File: src/rtl/mbus_master_sleep_ctrl_if.sv
// Bundle of MBus sleep-controller request and control signals.
// The controller uses the slave modport and the surrounding logic uses the master modport.
interface mbus_master_sleep_ctrl_if #(
  parameter int NUM_WAKEUP = 3
);
  logic                  MBUS_DIN;
  logic                  SLEEP_REQ;
  logic [NUM_WAKEUP-1:0] WAKEUP_REQ;
  logic [NUM_WAKEUP-1:0] WAKEUP_MASK;
  logic                  MBC_SLEEP;
  logic                  MBC_SLEEP_B;
  logic                  MBC_ISOLATE;
  logic                  MBC_ISOLATE_B;
  logic                  MBC_RESET;
  logic                  MBC_RESET_B;
  logic                  SYSTEM_ACTIVE;
  logic                  WAKEUP_REQ_ORED;
  logic [NUM_WAKEUP:0]   WAKE_SRC;
  logic [2:0]            STATE;

  modport slave (
    input  MBUS_DIN, SLEEP_REQ, WAKEUP_REQ, WAKEUP_MASK,
    output MBC_SLEEP, MBC_SLEEP_B, MBC_ISOLATE, MBC_ISOLATE_B,
           MBC_RESET, MBC_RESET_B, SYSTEM_ACTIVE, WAKEUP_REQ_ORED,
           WAKE_SRC, STATE
  );

  modport master (
    output MBUS_DIN, SLEEP_REQ, WAKEUP_REQ, WAKEUP_MASK,
    input  MBC_SLEEP, MBC_SLEEP_B, MBC_ISOLATE, MBC_ISOLATE_B,
           MBC_RESET, MBC_RESET_B, SYSTEM_ACTIVE, WAKEUP_REQ_ORED,
           WAKE_SRC, STATE
  );
endinterface

File: src/rtl/mbus_master_sleep_ctrl.sv
// MBus master-layer sleep controller: sequences power gate, isolation and layer reset
// with a programmable dwell per phase, and wakes on masked requests or bus activity.
module mbus_master_sleep_ctrl #(
  parameter int NUM_WAKEUP = 3,
  parameter int PWR_DLY    = 1,
  parameter int RST_DLY    = 1,
  parameter int ISO_DLY    = 1,
  parameter int SLP_DLY    = 1
) (
  input  logic                        CLK,
  input  logic                        RESET,
  mbus_master_sleep_ctrl_if.slave     bus
);

  typedef enum logic [2:0] {
    ASLEEP = 3'd0,
    PWR_UP = 3'd1,
    UNISO  = 3'd2,
    ACTIVE = 3'd3,
    ISO_ON = 3'd4,
    RST_ON = 3'd5
  } state_t;

  localparam int MAX_A   = (PWR_DLY > RST_DLY) ? PWR_DLY : RST_DLY;
  localparam int MAX_B   = (ISO_DLY > SLP_DLY) ? ISO_DLY : SLP_DLY;
  localparam int MAX_DLY = (MAX_A > MAX_B) ? MAX_A : MAX_B;
  localparam int CW      = $clog2(MAX_DLY + 1);

  state_t                r_state;
  logic [CW-1:0]         r_cnt;
  logic [NUM_WAKEUP:0]   r_wakeSrc;
  logic [1:0]            r_sync;
  logic                  r_sleep, r_sleepB, r_iso, r_isoB, r_rst, r_rstB, r_sysActive;

  state_t                w_nextState;
  logic [CW-1:0]         w_nextCnt;
  logic [NUM_WAKEUP:0]   w_nextWakeSrc;
  logic [NUM_WAKEUP-1:0] w_reqMasked;
  logic                  w_ored, w_busWake, w_wake;
  logic                  w_sleepN, w_isoN, w_rstN;

  assign w_reqMasked = bus.WAKEUP_REQ & ~bus.WAKEUP_MASK;
  assign w_ored      = |w_reqMasked;
  assign w_busWake   = ~r_sync[1];
  assign w_wake      = w_ored | (w_busWake & (r_state == ASLEEP));

  // Wake requests take priority over sleep; the powering-up phases ignore both.
  always_comb begin
    w_nextState   = r_state;
    w_nextCnt     = (r_cnt != '0) ? (r_cnt - CW'(1)) : '0;
    w_nextWakeSrc = r_wakeSrc;
    case (r_state)
      ASLEEP: if (w_wake) begin
        w_nextState   = PWR_UP;
        w_nextCnt     = CW'(PWR_DLY - 1);
        w_nextWakeSrc = {w_busWake, w_reqMasked};
      end
      PWR_UP: if (r_cnt == '0) begin
        w_nextState = UNISO;
        w_nextCnt   = CW'(RST_DLY - 1);
      end
      UNISO: if (r_cnt == '0) w_nextState = ACTIVE;
      ACTIVE: if (bus.SLEEP_REQ && !w_ored) begin
        w_nextState = ISO_ON;
        w_nextCnt   = CW'(ISO_DLY - 1);
      end
      ISO_ON: begin
        if (w_ored) begin
          w_nextState = ACTIVE;
        end else if (r_cnt == '0) begin
          w_nextState = RST_ON;
          w_nextCnt   = CW'(SLP_DLY - 1);
        end
      end
      RST_ON: begin
        if (w_ored) begin
          w_nextState = PWR_UP;
          w_nextCnt   = CW'(PWR_DLY - 1);
        end else if (r_cnt == '0) begin
          w_nextState   = ASLEEP;
          w_nextWakeSrc = '0;
        end
      end
      default: w_nextState = ASLEEP;
    endcase
  end

  // Controls are decoded from the next state so the flops track the state register exactly.
  always_comb begin
    w_sleepN = (w_nextState == ASLEEP);
    w_isoN   = (w_nextState inside {ASLEEP, PWR_UP, ISO_ON, RST_ON});
    w_rstN   = (w_nextState inside {ASLEEP, PWR_UP, UNISO, RST_ON});
  end

  always_ff @(posedge CLK) begin
    if (RESET) begin
      r_state     <= ASLEEP;
      r_cnt       <= '0;
      r_wakeSrc   <= '0;
      r_sync      <= 2'b11;
      r_sleep     <= 1'b1;
      r_sleepB    <= 1'b0;
      r_iso       <= 1'b1;
      r_isoB      <= 1'b0;
      r_rst       <= 1'b1;
      r_rstB      <= 1'b0;
      r_sysActive <= 1'b0;
    end else begin
      r_state     <= w_nextState;
      r_cnt       <= w_nextCnt;
      r_wakeSrc   <= w_nextWakeSrc;
      r_sync      <= {r_sync[0], bus.MBUS_DIN};
      r_sleep     <= w_sleepN;
      r_sleepB    <= ~w_sleepN;
      r_iso       <= w_isoN;
      r_isoB      <= ~w_isoN;
      r_rst       <= w_rstN;
      r_rstB      <= ~w_rstN;
      r_sysActive <= ~(w_sleepN & w_isoN);
    end
  end

  assign bus.MBC_SLEEP       = r_sleep;
  assign bus.MBC_SLEEP_B     = r_sleepB;
  assign bus.MBC_ISOLATE     = r_iso;
  assign bus.MBC_ISOLATE_B   = r_isoB;
  assign bus.MBC_RESET       = r_rst;
  assign bus.MBC_RESET_B     = r_rstB;
  assign bus.SYSTEM_ACTIVE   = r_sysActive;
  assign bus.WAKEUP_REQ_ORED = w_ored;
  assign bus.WAKE_SRC        = r_wakeSrc;
  assign bus.STATE           = r_state;

endmodule

File: src/flat_wrapper.sv
// flat-port wrapper written by rule: the top's interface ports become plain ports
module mbus_master_sleep_ctrl_flat 
#(
  parameter int NUM_WAKEUP = 3,
  parameter int PWR_DLY    = 1,
  parameter int RST_DLY    = 1,
  parameter int ISO_DLY    = 1,
  parameter int SLP_DLY    = 1
)
  (CLK, RESET, bus_MBUS_DIN, bus_SLEEP_REQ, bus_WAKEUP_REQ, bus_WAKEUP_MASK, bus_MBC_SLEEP, bus_MBC_SLEEP_B, bus_MBC_ISOLATE, bus_MBC_ISOLATE_B, bus_MBC_RESET, bus_MBC_RESET_B, bus_SYSTEM_ACTIVE, bus_WAKEUP_REQ_ORED, bus_WAKE_SRC, bus_STATE);
  mbus_master_sleep_ctrl_if #(.NUM_WAKEUP(NUM_WAKEUP)) bus_i ();
  input  logic CLK;
  input  logic RESET;
  input wire logic [$bits(bus_i.MBUS_DIN)-1:0] bus_MBUS_DIN;
  input wire logic [$bits(bus_i.SLEEP_REQ)-1:0] bus_SLEEP_REQ;
  input wire logic [$bits(bus_i.WAKEUP_REQ)-1:0] bus_WAKEUP_REQ;
  input wire logic [$bits(bus_i.WAKEUP_MASK)-1:0] bus_WAKEUP_MASK;
  output wire logic [$bits(bus_i.MBC_SLEEP)-1:0] bus_MBC_SLEEP;
  output wire logic [$bits(bus_i.MBC_SLEEP_B)-1:0] bus_MBC_SLEEP_B;
  output wire logic [$bits(bus_i.MBC_ISOLATE)-1:0] bus_MBC_ISOLATE;
  output wire logic [$bits(bus_i.MBC_ISOLATE_B)-1:0] bus_MBC_ISOLATE_B;
  output wire logic [$bits(bus_i.MBC_RESET)-1:0] bus_MBC_RESET;
  output wire logic [$bits(bus_i.MBC_RESET_B)-1:0] bus_MBC_RESET_B;
  output wire logic [$bits(bus_i.SYSTEM_ACTIVE)-1:0] bus_SYSTEM_ACTIVE;
  output wire logic [$bits(bus_i.WAKEUP_REQ_ORED)-1:0] bus_WAKEUP_REQ_ORED;
  output wire logic [$bits(bus_i.WAKE_SRC)-1:0] bus_WAKE_SRC;
  output wire logic [$bits(bus_i.STATE)-1:0] bus_STATE;
  assign bus_i.MBUS_DIN = bus_MBUS_DIN;
  assign bus_i.SLEEP_REQ = bus_SLEEP_REQ;
  assign bus_i.WAKEUP_REQ = bus_WAKEUP_REQ;
  assign bus_i.WAKEUP_MASK = bus_WAKEUP_MASK;
  assign bus_MBC_SLEEP = bus_i.MBC_SLEEP;
  assign bus_MBC_SLEEP_B = bus_i.MBC_SLEEP_B;
  assign bus_MBC_ISOLATE = bus_i.MBC_ISOLATE;
  assign bus_MBC_ISOLATE_B = bus_i.MBC_ISOLATE_B;
  assign bus_MBC_RESET = bus_i.MBC_RESET;
  assign bus_MBC_RESET_B = bus_i.MBC_RESET_B;
  assign bus_SYSTEM_ACTIVE = bus_i.SYSTEM_ACTIVE;
  assign bus_WAKEUP_REQ_ORED = bus_i.WAKEUP_REQ_ORED;
  assign bus_WAKE_SRC = bus_i.WAKE_SRC;
  assign bus_STATE = bus_i.STATE;
  mbus_master_sleep_ctrl #(.NUM_WAKEUP(NUM_WAKEUP), .PWR_DLY(PWR_DLY), .RST_DLY(RST_DLY), .ISO_DLY(ISO_DLY), .SLP_DLY(SLP_DLY)) u_core (.CLK(CLK), .RESET(RESET), .bus(bus_i));
endmodule
File: config.mk
export PLATFORM = asap7
export DESIGN_NAME = mbus_master_sleep_ctrl_flat
export DESIGN_NICKNAME = d
export VERILOG_FILES = /design/src/rtl/mbus_master_sleep_ctrl_if.sv /design/src/rtl/mbus_master_sleep_ctrl.sv /design/src/flat_wrapper.sv
export SDC_FILE = /design/constraint.sdc
export NUM_CORES = 1
export LEC_CHECK = 0
export ABC_AREA = 1
export BUFFER_PORTS_ARGS = -buffer_cell BUFx2_ASAP7_75t_R
export CAP_MARGIN = 40
export CORE_MARGIN = 2.5
export CORE_UTILIZATION = 30
export CORNER = BC
export CTS_BUF_LIST = BUFx8_ASAP7_75t_R
export DETAILED_ROUTE_END_ITERATION = 6
export GPL_ROUTABILITY_DRIVEN = 0
export PLACE_DENSITY = 0.58
export SYNTH_ARGS = -nofsm -noshare
export SYNTH_HDL_FRONTEND = slang
export SYNTH_SLANG_ARGS = --single-unit
File: constraint.sdc
# times in ps, capacitances in fF
create_clock -name CLK -period 215 [get_ports CLK]
set_input_delay 43 -clock CLK [delete_from_list [all_inputs] [get_ports CLK]]
set_output_delay 43 -clock CLK [all_outputs]
set_load 1 [all_outputs]
=== Word-level counts from Yosys, hierarchy flattened ===
Index checks and enable logic that the tools add are counted.

* Flip-flop bits (word level): 17
* Bits of input ports: 10
* Output and inout port bits: 15
* Logic and storage cells: 63

* Add/subtract/negate cells: 1
* Eq/ne operators: 12
* Muxes and demuxes: 20
* Bitwise logic cells: 10
* Reductions and logical operators: 9

{| class="wikitable"
|+ Operators by type and width
! operator !! number
|-
| 3-bit two-way mux || 8
|-
| 3-bit case mux with 6 select lines || 1
|-
| 3-bit == test, second input constant || 4
|-
| 4-bit two-way mux || 3
|-
| 3-bit by 2-bit == test with 1-bit output, second input constant || 3
|-
| 4-bit case mux with 2 select lines || 1
|-
| 4-bit nonzero test || 2
|-
| 3-bit by 1-bit == test with 1-bit output, second input constant || 2
|-
| 3-bit logical NOT || 2
|-
| 1-bit two-way mux || 6
|-
| 1-bit NOT || 5
|-
| 1-bit case mux with 5 select lines || 1
|-
| 2-bit inequality test, second input constant || 2
|-
| 4-bit AND reduction || 1
|-
| 3-bit bitwise AND || 1
|-
| 3-bit NOT || 1
|-
| 3-bit OR reduction || 1
|-
| 1-bit bitwise AND || 2
|-
| 2-bit by 1-bit inequality test with 1-bit output, second input constant || 1
|-
| 2-bit nonzero test || 1
|-
| 1-bit logical AND || 1
|-
| 1-bit logical NOT || 1
|-
| 1-bit OR || 1
|-
| 1-bit subtractor, second input constant || 1
|}

=== Depth between registers and ports, before layout ===
Gate-level depths: netlist of the first run.

* Depth in word-level cells: 11
* Depth in mapped cells: 9
* Mapped depth without buffers: 9

=== Worst setup path after synthesis of the first run ===
Ideal clock, no wire load.

* Path type: register -> register
* Start: reg u_core.r_state[2] (netlist: u_core.bus.STATE[2])
* End: reg u_core.r_sleep (netlist: u_core.bus.MBC_SLEEP)
* Setup time: 15.2 ps
* Arrival: 147.9 ps
* Required time: 199.8 ps
* Slack: 51.9 ps
* Cell stages (with the launch flop): 8
* Period minus slack after synthesis: 163.1 ps
* Cells stage by stage: DFFHQNx1 -> INVx4 -> NAND3x1 -> INVx2 -> NAND2x1 -> OAI21x1 -> OR2x4 -> OAI21x1

* Word-level cells in the longest chain between the ends: 6

{| class="wikitable"
|+ Ends and longest elaborated chain
! element !! RTL line !! source
|-
| start, declared || mbus_master_sleep_ctrl.sv:29 || <nowiki>state_t r_state;</nowiki>
|-
| start signal, assigned || mbus_master_sleep_ctrl.sv:109 || <nowiki>r_state <= w_nextState;</nowiki>
|-
| 3-bit logical NOT || mbus_master_sleep_ctrl.sv:45, mbus_master_sleep_ctrl.sv:52 ||
|-
| 1-bit bitwise AND || mbus_master_sleep_ctrl.sv:45 || <nowiki>assign w_wake = w_ored | (w_busWake & (r_state == ASLEEP));</nowiki>
|-
| 1-bit OR || mbus_master_sleep_ctrl.sv:45 ||
|-
| 3-bit two-way mux || mbus_master_sleep_ctrl.sv:53 || <nowiki>ASLEEP: if (w_wake) begin</nowiki>
|-
| 3-bit case mux with 6 select lines (*) || mbus_master_sleep_ctrl.sv:52 || <nowiki>case (r_state)</nowiki>
|-
| 3-bit logical NOT (*) || mbus_master_sleep_ctrl.sv:90 || <nowiki>w_sleepN = (w_nextState == ASLEEP);</nowiki>
|-
| end signal, assigned || mbus_master_sleep_ctrl.sv:113 || <nowiki>r_sleep <= w_sleepN;</nowiki>
|-
| end, declared || mbus_master_sleep_ctrl.sv:33 || <nowiki>logic r_sleep, r_sleepB, r_iso, r_isoB, r_rst, r_rstB, r_sysActive;</nowiki>
|}

Every way passes the cells marked *; elsewhere a longest branch is shown, timed or not.
A chain may end at the register's enable or synchronous reset.

=== Final worst setup path of the first run ===
Same ends and word-level chain as after synthesis.

==> results of run 1 <==
per-stage QoR:
| step | setup slack, ps | util | power, W | hold slack, ps | cells |
|---|---|---|---|---|---|
| CTS | 49.27 | 0.4269 | 0.0003091 | 24.23 | 159 |
| finish | 49.20 | 0.4269 | 0.0003054 | 24.38 | 159 |
| global route | 42.98 | 0.4269 | 0.0003170 | 23.74 | 159 |
| global placement | 35.62 | 0.4116 | 0.0002146 | 30.65 | 156 |
| detailed placement | 35.00 | 0.4116 | 0.0002148 | 30.98 | 156 |
| floorplan | 51.88 | - | 0.0001918 | 30.38 | 92 |
layer usage:
metal  up-vias  GRT usage  wire (µm)
M1         323          -          -
M5           0    0.01359         23
M7           -          0          0
M3          33    0.04259         98
M4          19    0.01234         15
M6           0          0          0
M2         350    0.03609         71
kinds of logic (layout without fill, tap and decap cells):
group / Yosys count / count (layout) / share of synthesized area
and+or+nand+nor: 35 / 35 / 0.3566
DFF: 14 / 14 / 0.3618
buffers and inverters: 28 / 53 / 0.1331
AOI/OAI and AO/OA: 15 / 15 / 0.1486
power breakdown:
group           total, W  internal [W]  switching [W]
registers       0.000123      0.000116     0.00000680
logic          0.0000868     0.0000386      0.0000482
clock network  0.0000954     0.0000631      0.0000323
total           0.000305      0.000218      0.0000873
final cells by class:
| cell class | count | area, µm² |
|---|---|---|
| fillers | 188 | 19.65 |
| multi-input cells | 50 | 5.701 |
| flip-flops and latches | 14 | 4.082 |
| repair buffers | 24 | 1.750 |
| inverters | 26 | 1.356 |
| well taps | 42 | 1.225 |
| clock buffers | 3 | 0.5249 |
flip-flops by register name, indices dropped and copies added, names as in the netlist:
name and flops:
u_core.bus.WAKE_SRC 4, u_core.bus.MBC_RESET 1, u_core.r_sync 2, u_core.bus.MBC_RESET_B 1, u_core.bus.MBC_ISOLATE 1, u_core.bus.MBC_SLEEP_B 1
u_core.bus.STATE 2, u_core.bus.MBC_ISOLATE_B 1, u_core.bus.MBC_SLEEP 1
path summary, 6_finish.rpt:
| kind | start | endpoint | slack, ps | cells after the start |
|---|---|---|---|---|
| worst min register to register | u_core.r_sync[0] | u_core.r_sync[1] | 31 | 1 |
| worst max-delay path | u_core.bus.STATE[2] | u_core.bus.MBC_SLEEP | 49 | 7 |
| worst max register to register | u_core.bus.STATE[2] | u_core.bus.MBC_SLEEP | 49 | 7 |
| worst min-delay path | bus_MBUS_DIN | u_core.r_sync[0] | 24 | 2 |
layout by cell type, fill, tap and decap left out, types with 2 or more instances in the layout:
| master | count |
|---|---|
| AOI21x1 | 3 |
| NOR2x1 | 6 |
| NAND3x1 | 2 |
| DFFHQNx1 | 14 |
| OA21x2 | 5 |
| BUFx2 | 24 |
| NAND3x2 | 2 |
| INVx3 | 2 |
| INVx2 | 8 |
| OAI21x1 | 7 |
| BUFx8 | 3 |
| NOR3x1 | 2 |
| NAND2x1 | 9 |
| AND3x1 | 6 |
| INVx1 | 15 |
| NAND2x2 | 3 |
| AND2x2 | 2 |
==> flow_summary_export.csv, run 1 <==
group,metric,value,unit
run_status,status,"finished clean",
route,dr.pass1.iters,1,
cts,path_clk_slew,9,ps
worst_setup_path,cp_top_family,"simple AND/OR/NAND/NOR gates",
worst_setup_path,worstSetupEndpointType,"register",
floorplan,die_area,123.9,µm²
placed_design,dp_hpwl,191.4,µm
sta,hold_violations,0,
cts,clk_latency,32,ps
synth,ys_top_cells_by_count,"15 x INVx1, 14 x DFFHQNx1, 9 x NAND2x1",
route,via_per_inst,4.560,
route,drc_errors,0,
sta,setup_violations,0,
synth,ys_seq_elements,14,
worst_hold_path,hold_path.class,"in -> reg",
route,drt_iter0_markers,0,
worst_setup_path,startpoint_type,"register",
route,post_drt_wl_per_cell,1.314,µm
cts,clock_sinks,14,
worst_setup_path,worstPathRequired,239,ps
job,maxCapViolations,0,
synth,netlist_area,11.29,µm²
synth,postSynthAreaPerCell,0.1227,µm²
placed_design,dpl_cell_area,14.11,µm²
worst_setup_path,arrival,190,ps
sta,rsz0062_at_grt,"false",
synth,async_reset_ff_frac,0,
global_routing,overflow,0,
synth,synth_fp_nets,102,
synth,synth_top_area_share,0.3618,
power_and_ir_drop,ir_worst_vdd,5370,µV
worst_setup_path,critPathBufInv,2,
placed_design,port_buffers,24,
floorplan,coreArea,34.29,µm²
cts,tritoncts,"built",
route,vias,725,
cts,cts-root-buf,"BUFx8",
cts,hold_buffers,0,
synth,synth_flop_cell,"DFFHQNx1",
power_and_ir_drop,p_per_area,20860,nW/µm²
sta,finalCriticalPeriod,165.8,ps
cts,htreeDepth,1,
synth,synth_warnings,1,
cells_and_area,syn2layout_area_growth,29.71,%
global_routing,grt_pass1_vias,715,
cells_and_area,antenna-diode-count,0,
cells_and_area,layout-drive-gt1-share,0.4530,
cells_and_area,post-route-cell-area,14.64,µm²
cts,cts_setup_buffers,0,
synth,synth_cell_types,20,
cts,cts_buffers,3,
worst_setup_path,critical-path-max-stage-delay,51,ps
synth,yosysSeqAreaShare,0.3618,
sta,tns,0,ps
worst_setup_path,crit_path_frequent_cell,"OAI21x1",
floorplan,dieWidth,11.13,µm
cts,clock_path_buffers,2,
global_routing,grt_start_max_net_pins,11,
sta,clock_skew,0.9291,ps
worst_setup_path,path_max_fanout,4,
sta,fin_crit_sh,0.7712,
synth,synth.most_common_cell,"INVx1",
synth,ys_top_cells_by_area,"DFFHQNx1 36%, OAI21x1 7.2%, NAND2x1 7.0%",
cts,cts_resized,0,
floorplan,rows,21,
worst_setup_path,worstPathCellList,"INVx4, NAND3x1, INVx2, NAND2x1, OAI21x1, OR2x4, OAI21x1",
sta,tightest_slew,54.65,ps
route,antenna_left,0,
sta,slew_headroom,0.8292,
synth,synth_top_area_cell,"DFFHQNx1",
cells_and_area,layout.nets,129,
worst_setup_path,cp_slowest_cell,"DFFHQNx1",
power_and_ir_drop,p_leak,8.984,nW
global_routing,grt_use_total,0.02131,
floorplan,ioPinCount,25,
floorplan,start_util,0.3291,
floorplan,die_h,11.13,µm
synth,synthCells,92,
worst_setup_path,path_class,"reg -> reg",
sta,slew_violations,0,
sta,fmax,6031,MHz
global_routing,grt_pass1_wl,332,µm
route,routed_wl,209,µm
(Power assumes the default switching activity.)
==> run 2: changes to the inputs <==
ABC_AREA = 0   (was 1)
PLACE_DENSITY = 0.59   (was 0.58)
clock period = 160 ps   (was 215 ps; I/O delays follow)
==> flow_summary_export.csv, run 2 <==
group,metric,value,unit
run_status,status,"finished clean",
worst_hold_path,hold_depth,2,
worst_setup_path,worstSetupEndpointType,"output pin",
power_and_ir_drop,power_frac_seq,0.387,
cells_and_area,largest_reg_flops,4,
cells_and_area,layout-drive-gt1-share,0.5392,
job,maxCapViolations,0,
cells_and_area,final_cell_mix,"24 x BUFx2, 15 x INVx1, 14 x DFFHQNx1",
route,post_drt_wl_per_cell,1.458,µm
cells_and_area,layout.nets,113,
power_and_ir_drop,p_per_area,31210,nW/µm²
floorplan,start_util,0.3228,
cts,htreeDepth,1,
power_and_ir_drop,p_switching,0.00009436,W
global_routing,grt_use_total,0.02322,
power_and_ir_drop,p_leak,7.935,nW
route,routed_wl,207,µm
worst_setup_path,rr_worst_depth,5,
worst_setup_path,path_max_fanout,9,
floorplan,dieWidth,10.74,µm
synth,synth_top_area_share,0.4130,
route,vias,680,
cts,clock_sinks,14,
worst_setup_path,critPathBufInv,4,
worst_setup_path,cp_top_family,"buffers and inverters",
synth,synth_cell_types,23,
placed_design,port_buffers,24,
synth,yosysSeqAreaShare,0.4130,
synth,synth_warnings,1,
sta,rsz0062_at_grt,"false",
floorplan,coreArea,30.62,µm²
floorplan,die_area,115.3,µm²
route,antenna_left,0,
synth,ys_top_cells_by_count,"15 x INVx1, 14 x DFFHQNx1, 7 x OA21x2",
cts,clock_path_buffers,2,
sta,slew_violations,0,
sta,hold_violations,0,
sta,fmax,6512,MHz
floorplan,ioPinCount,25,
placed_design,dp_hpwl,180.1,µm
sta,fin_crit_sh,0.9598,
route,drt_iter0_markers,25,
cts,hold_buffers,0,
worst_setup_path,startpoint_type,"primary input",
cells_and_area,syn2layout_area_growth,32.60,%
sta,finalCriticalPeriod,153.6,ps
synth,synth.most_common_cell,"INVx1",
worst_setup_path,cp_num_cells,5,
power_and_ir_drop,finalPower,0.0004091,W
worst_setup_path,worstPathCellList,"BUFx2, INVx2, AO222x2, BUFx3, BUFx2",
route,drc_errors,0,
worst_setup_path,crit_path_frequent_cell,"BUFx2",
sta,slew_headroom,0.9051,
power_and_ir_drop,internal_power,0.0003147,W
power_and_ir_drop,pwr-share-comb,0.228,
cts,tritoncts,"built",
worst_setup_path,critical-path-max-stage-delay,39,ps
synth,ys_top_cells_by_area,"DFFHQNx1 41%, OA21x2 7.2%, INVx1 6.6%",
synth,synthCells,77,
global_routing,grt_pass1_wl,328,µm
cts,clk_latency,33,ps
synth,ys_seq_elements,14,
cts,cts_setup_buffers,0,
worst_setup_path,cp_slowest_cell,"AO222x2",
floorplan,die_h,10.74,µm
global_routing,grt_pass1_vias,662,
sta,setup_violations,0,
worst_setup_path,worstPathRequired,128,ps
global_routing,grt_start_max_net_pins,10,
sta,tns,0,ps
synth,netlist_area,9.885,µm²
synth,synth_flop_cell,"DFFHQNx1",
power_and_ir_drop,switching_share,0.2307,
cts,path_clk_slew,9,ps
synth,async_reset_ff_frac,0,
synth,postSynthAreaPerCell,0.1284,µm²
route,via_per_inst,4.789,
worst_setup_path,path_class,"in -> out",
synth,synth_top_area_cell,"DFFHQNx1",
route,dr.pass1.iters,2,
cts,cts_resized,0,
cts,cts_buffers,3,
cells_and_area,antenna-diode-count,0,
cts,cts-root-buf,"BUFx8",
power_and_ir_drop,pwr-share-clk,0.385,
sta,tightest_slew,30.37,ps
synth,synth_fp_nets,87,
worst_setup_path,arrival,122,ps
sta,clock_skew,0.8793,ps
floorplan,rows,20,
power_and_ir_drop,ir_worst_vdd,12850,µV
worst_hold_path,hold_path.class,"in -> reg",
cells_and_area,final_common_cell,"BUFx2",
global_routing,overflow,0,
run 2: metal layers:
| metal | vias to the layer above | GRT usage | routed length, µm |
|---|---|---|---|
| M7 | - | 0 | 0 |
| M4 | 18 | 0.02696 | 33 |
| M2 | 325 | 0.03982 | 72 |
| M1 | 297 | - | - |
| M6 | 0 | 0 | 0 |
| M3 | 40 | 0.03922 | 84 |
| M5 | 0 | 0.01040 | 16 |
run 2: metrics by stage:
step                hold WS, ps  cell area [µm²]  setup WS [ps]  utilization  cells
global route              13.10            13.11          3.249       0.4281    142
floorplan                 30.38            9.885         -4.832            -     77
detailed placement        32.53            12.41         -10.54       0.4052    138
finish                    13.56            13.11          6.432       0.4281    142
CTS                       13.26            13.11          5.786       0.4281    142
global placement          31.13            12.41         -9.397       0.4052    138
run 2: logic make-up (layout without fill, tap and decap cells):
family	after synthesis	in the layout	synth area share
xor+xnor	1	1	0.01622
flops	14	14	0.4130
compound gates	19	19	0.2227
buf+inv	26	51	0.1770
simple gates	17	17	0.1711
run 2: power groups by stage:
stage               clock (W)  combinational (W)  sequential (W)
floorplan                   0          0.0000723        0.000160
global placement            0          0.0000946        0.000162
CTS                  0.000160          0.0000954        0.000158
global route         0.000165          0.0000990        0.000158
finish               0.000158          0.0000932        0.000158
detailed placement          0          0.0000951        0.000162
run 2: final timing paths:
check             slack, ps           startpoint                     end
setup / recovery          6   bus_WAKEUP_MASK[1]     bus_WAKEUP_REQ_ORED
hold / removal           14         bus_MBUS_DIN        u_core.r_sync[0]
setup reg to reg          9  u_core.bus.STATE[2]  u_core.bus.MBC_SLEEP_B
hold reg to reg          33     u_core.r_sync[0]        u_core.r_sync[1]
run 2: layout make-up:
cell class / instances / area (µm²)
multi-input combinational: 37 / 4.053
inverter: 17 / 0.7727
fill: 167 / 17.51
sequential: 14 / 4.082
timing repair buffer: 30 / 2.333
clock buffer: 4 / 0.6998
tap: 40 / 1.166
==> run 3: changes to the inputs <==
SETUP_SLACK_MARGIN = 20.0   (was default)
==> flow_summary_export.csv, run 3 (synthesis gave the netlist of run 2 again) <==
group,metric,value,unit
sta,clock_skew,0.6071,ps
cells_and_area,layout.nets,120,
route,post_drt_wl_per_cell,1.396,µm
worst_hold_path,hold_depth,2,
cells_and_area,largest_reg_flops,4,
sta,tightest_slew,31.12,ps
worst_setup_path,worstPathRequired,189,ps
power_and_ir_drop,p_per_area,30070,nW/µm²
global_routing,grt_use_total,0.02284,
worst_hold_path,hold_path.class,"in -> reg",
route,routed_wl,208,µm
floorplan,die_area,115.3,µm²
cts,clock_path_buffers,2,
cts,path_clk_slew,9,ps
worst_setup_path,cp_slowest_cell,"DFFHQNx2",
cts,tritoncts,"built",
placed_design,post-place-cells,138,
placed_design,dp_hpwl,176.2,µm
placed_design,port_buffers,24,
sta,fin_crit_sh,0.9146,
route,antenna_left,0,
cells_and_area,stdcell_count,149,
cells_and_area,final_cell_mix,"21 x BUFx2, 15 x BUFx3, 13 x DFFHQNx1",
floorplan,dieWidth,10.74,µm
sta,setup_violations,0,
worst_setup_path,path_class,"reg -> reg",
global_routing,grt_start_max_net_pins,9,
sta,slew_headroom,0.9028,
global_routing,overflow,0,
cts,clock_sinks,14,
worst_setup_path,arrival,176,ps
cells_and_area,antenna-diode-count,0,
route,drt_iter0_markers,6,
route,vias,707,
power_and_ir_drop,p_leak,8.990,nW
cts,hold_buffers,0,
power_and_ir_drop,finalPower,0.0004173,W
cells_and_area,syn2layout_area_growth,40.42,%
floorplan,die_h,10.74,µm
worst_setup_path,worstPathCellList,"BUFx3, AO21x1, OA211x2, OR3x2",
worst_hold_path,min_from,"bus_MBUS_DIN",
cts,clk_latency,32,ps
cts,cts_buffers,3,
worst_setup_path,r2r_slack,14,ps
cells_and_area,fillers,160,
power_and_ir_drop,ir_worst_vdd,17050,µV
worst_setup_path,timing.rr.start,"u_core.bus.STATE[2]",
worst_setup_path,r2r-end,"u_core.bus.MBC_SLEEP_B",
worst_hold_path,holdPathEnd,"u_core.r_sync[0]",
global_routing,grt_pass1_vias,697,
cells_and_area,final_common_cell,"BUFx2",
route,dr.pass1.iters,2,
cts,cts-root-buf,"BUFx8",
cells_and_area,post-route-cell-area,13.88,µm²
route,drc_errors,0,
floorplan,ioPinCount,25,
cells_and_area,layout-drive-gt1-share,0.6055,
floorplan,start_util,0.3228,
sta,fmax,6834,MHz
floorplan,rows,20,
floorplan,coreArea,30.62,µm²
cts,htreeDepth,1,
worst_setup_path,worstSetupEndpointType,"register",
sta,finalCriticalPeriod,146.3,ps
sta,hold_violations,0,
worst_setup_path,path_max_fanout,6,
sta,slew_violations,0,
placed_design,dpl_cell_area,12.50,µm²
route,via_per_inst,4.745,
run_status,status,"finished clean",
worst_setup_path,critical-path-max-stage-delay,52,ps
global_routing,grt_pass1_wl,328,µm
sta,rsz0062_at_grt,"true",
job,maxCapViolations,0,
worst_setup_path,rr_worst_depth,4,
worst_setup_path,startpoint_type,"register",
## run 3: cell types whose count changed in the layout (fill, tap and decap cells not counted), sizes merged
cell  change
BUF       +7
## run 3: stage by stage
step                        util  hold slack, ps  TNS, ps  worst slack, ps
after floorplan                -           30.38   -4.127           -4.127
after global placement    0.4081           30.73   -73.20           -14.30
after detailed placement  0.4081           30.93   -80.43           -15.56
after CTS                 0.4467           13.15        0            10.72
after global routing      0.4533           12.78        0            10.00
final                     0.4533           13.64        0            13.67
## run 3: report_power, final
group / switching, W / total, W / internal, W
Clock: 0.0000442 / 0.000157 / 0.000113
Combinational: 0.0000447 / 0.000101 / 0.0000564
Sequential: 0.00000652 / 0.000159 / 0.000153
## run 3: worst max path at each step
stage                        endpoint  cells after the start                startpoint  slack [ps]
3_3_place_gp   u_core.bus.MBC_SLEEP_B                      6        bus_WAKEUP_MASK[1]         -14
4_1_cts                  bus_STATE[1]                      2  u_core.bus.MBC_ISOLATE_B          11
2_1_floorplan  u_core.bus.MBC_SLEEP_B                      7        bus_WAKEUP_MASK[1]          -4
6_report       u_core.bus.MBC_SLEEP_B                      4       u_core.bus.STATE[2]          14
5_1_grt        u_core.bus.MBC_SLEEP_B                      4       u_core.bus.STATE[2]          10
3_5_place_dp   u_core.bus.MBC_SLEEP_B                      6        bus_WAKEUP_MASK[1]         -16
## run 3: final cells by class
| cell class | instances | area (µm²) | share of cell area |
|---|---|---|---|
| sequential | 14 | 4.097 | 0.2952 |
| multi-input combinational | 37 | 4.053 | 0.2920 |
| timing repair buffer | 37 | 2.989 | 0.2153 |
| tap | 40 | 1.166 | 0.08403 |
| inverter | 17 | 0.8748 | 0.06303 |
| clock buffer | 4 | 0.6998 | 0.05042 |
## run 3: per-layer routing
metal,global-route usage,vias to the layer above,share of wire,wire [µm]
M2,0.03640,353,0.34,71
M4,0.02696,14,0.14,30
M7,0,-,0,0
M1,-,311,-,-
M5,0.01040,0,0.082,17
M6,0,0,0,0
M3,0.04056,29,0.42,88
## run 3: what timing repair did
action | CTS | global route
pin swaps | 2 | 8
endpoints found under the setup margin | 9 | 13
gates resized for setup | 3 | 2
setup buffers | 5 | 2
## run 3: worst max-delay path, delay by kind of cell, from the launching register on
kind	cells	cell delay (ps)
AND/OR/NAND/NOR	1	25
flip-flops	1	52
buffers and inverters	1	19
AO/OA/AOI/OAI	2	47
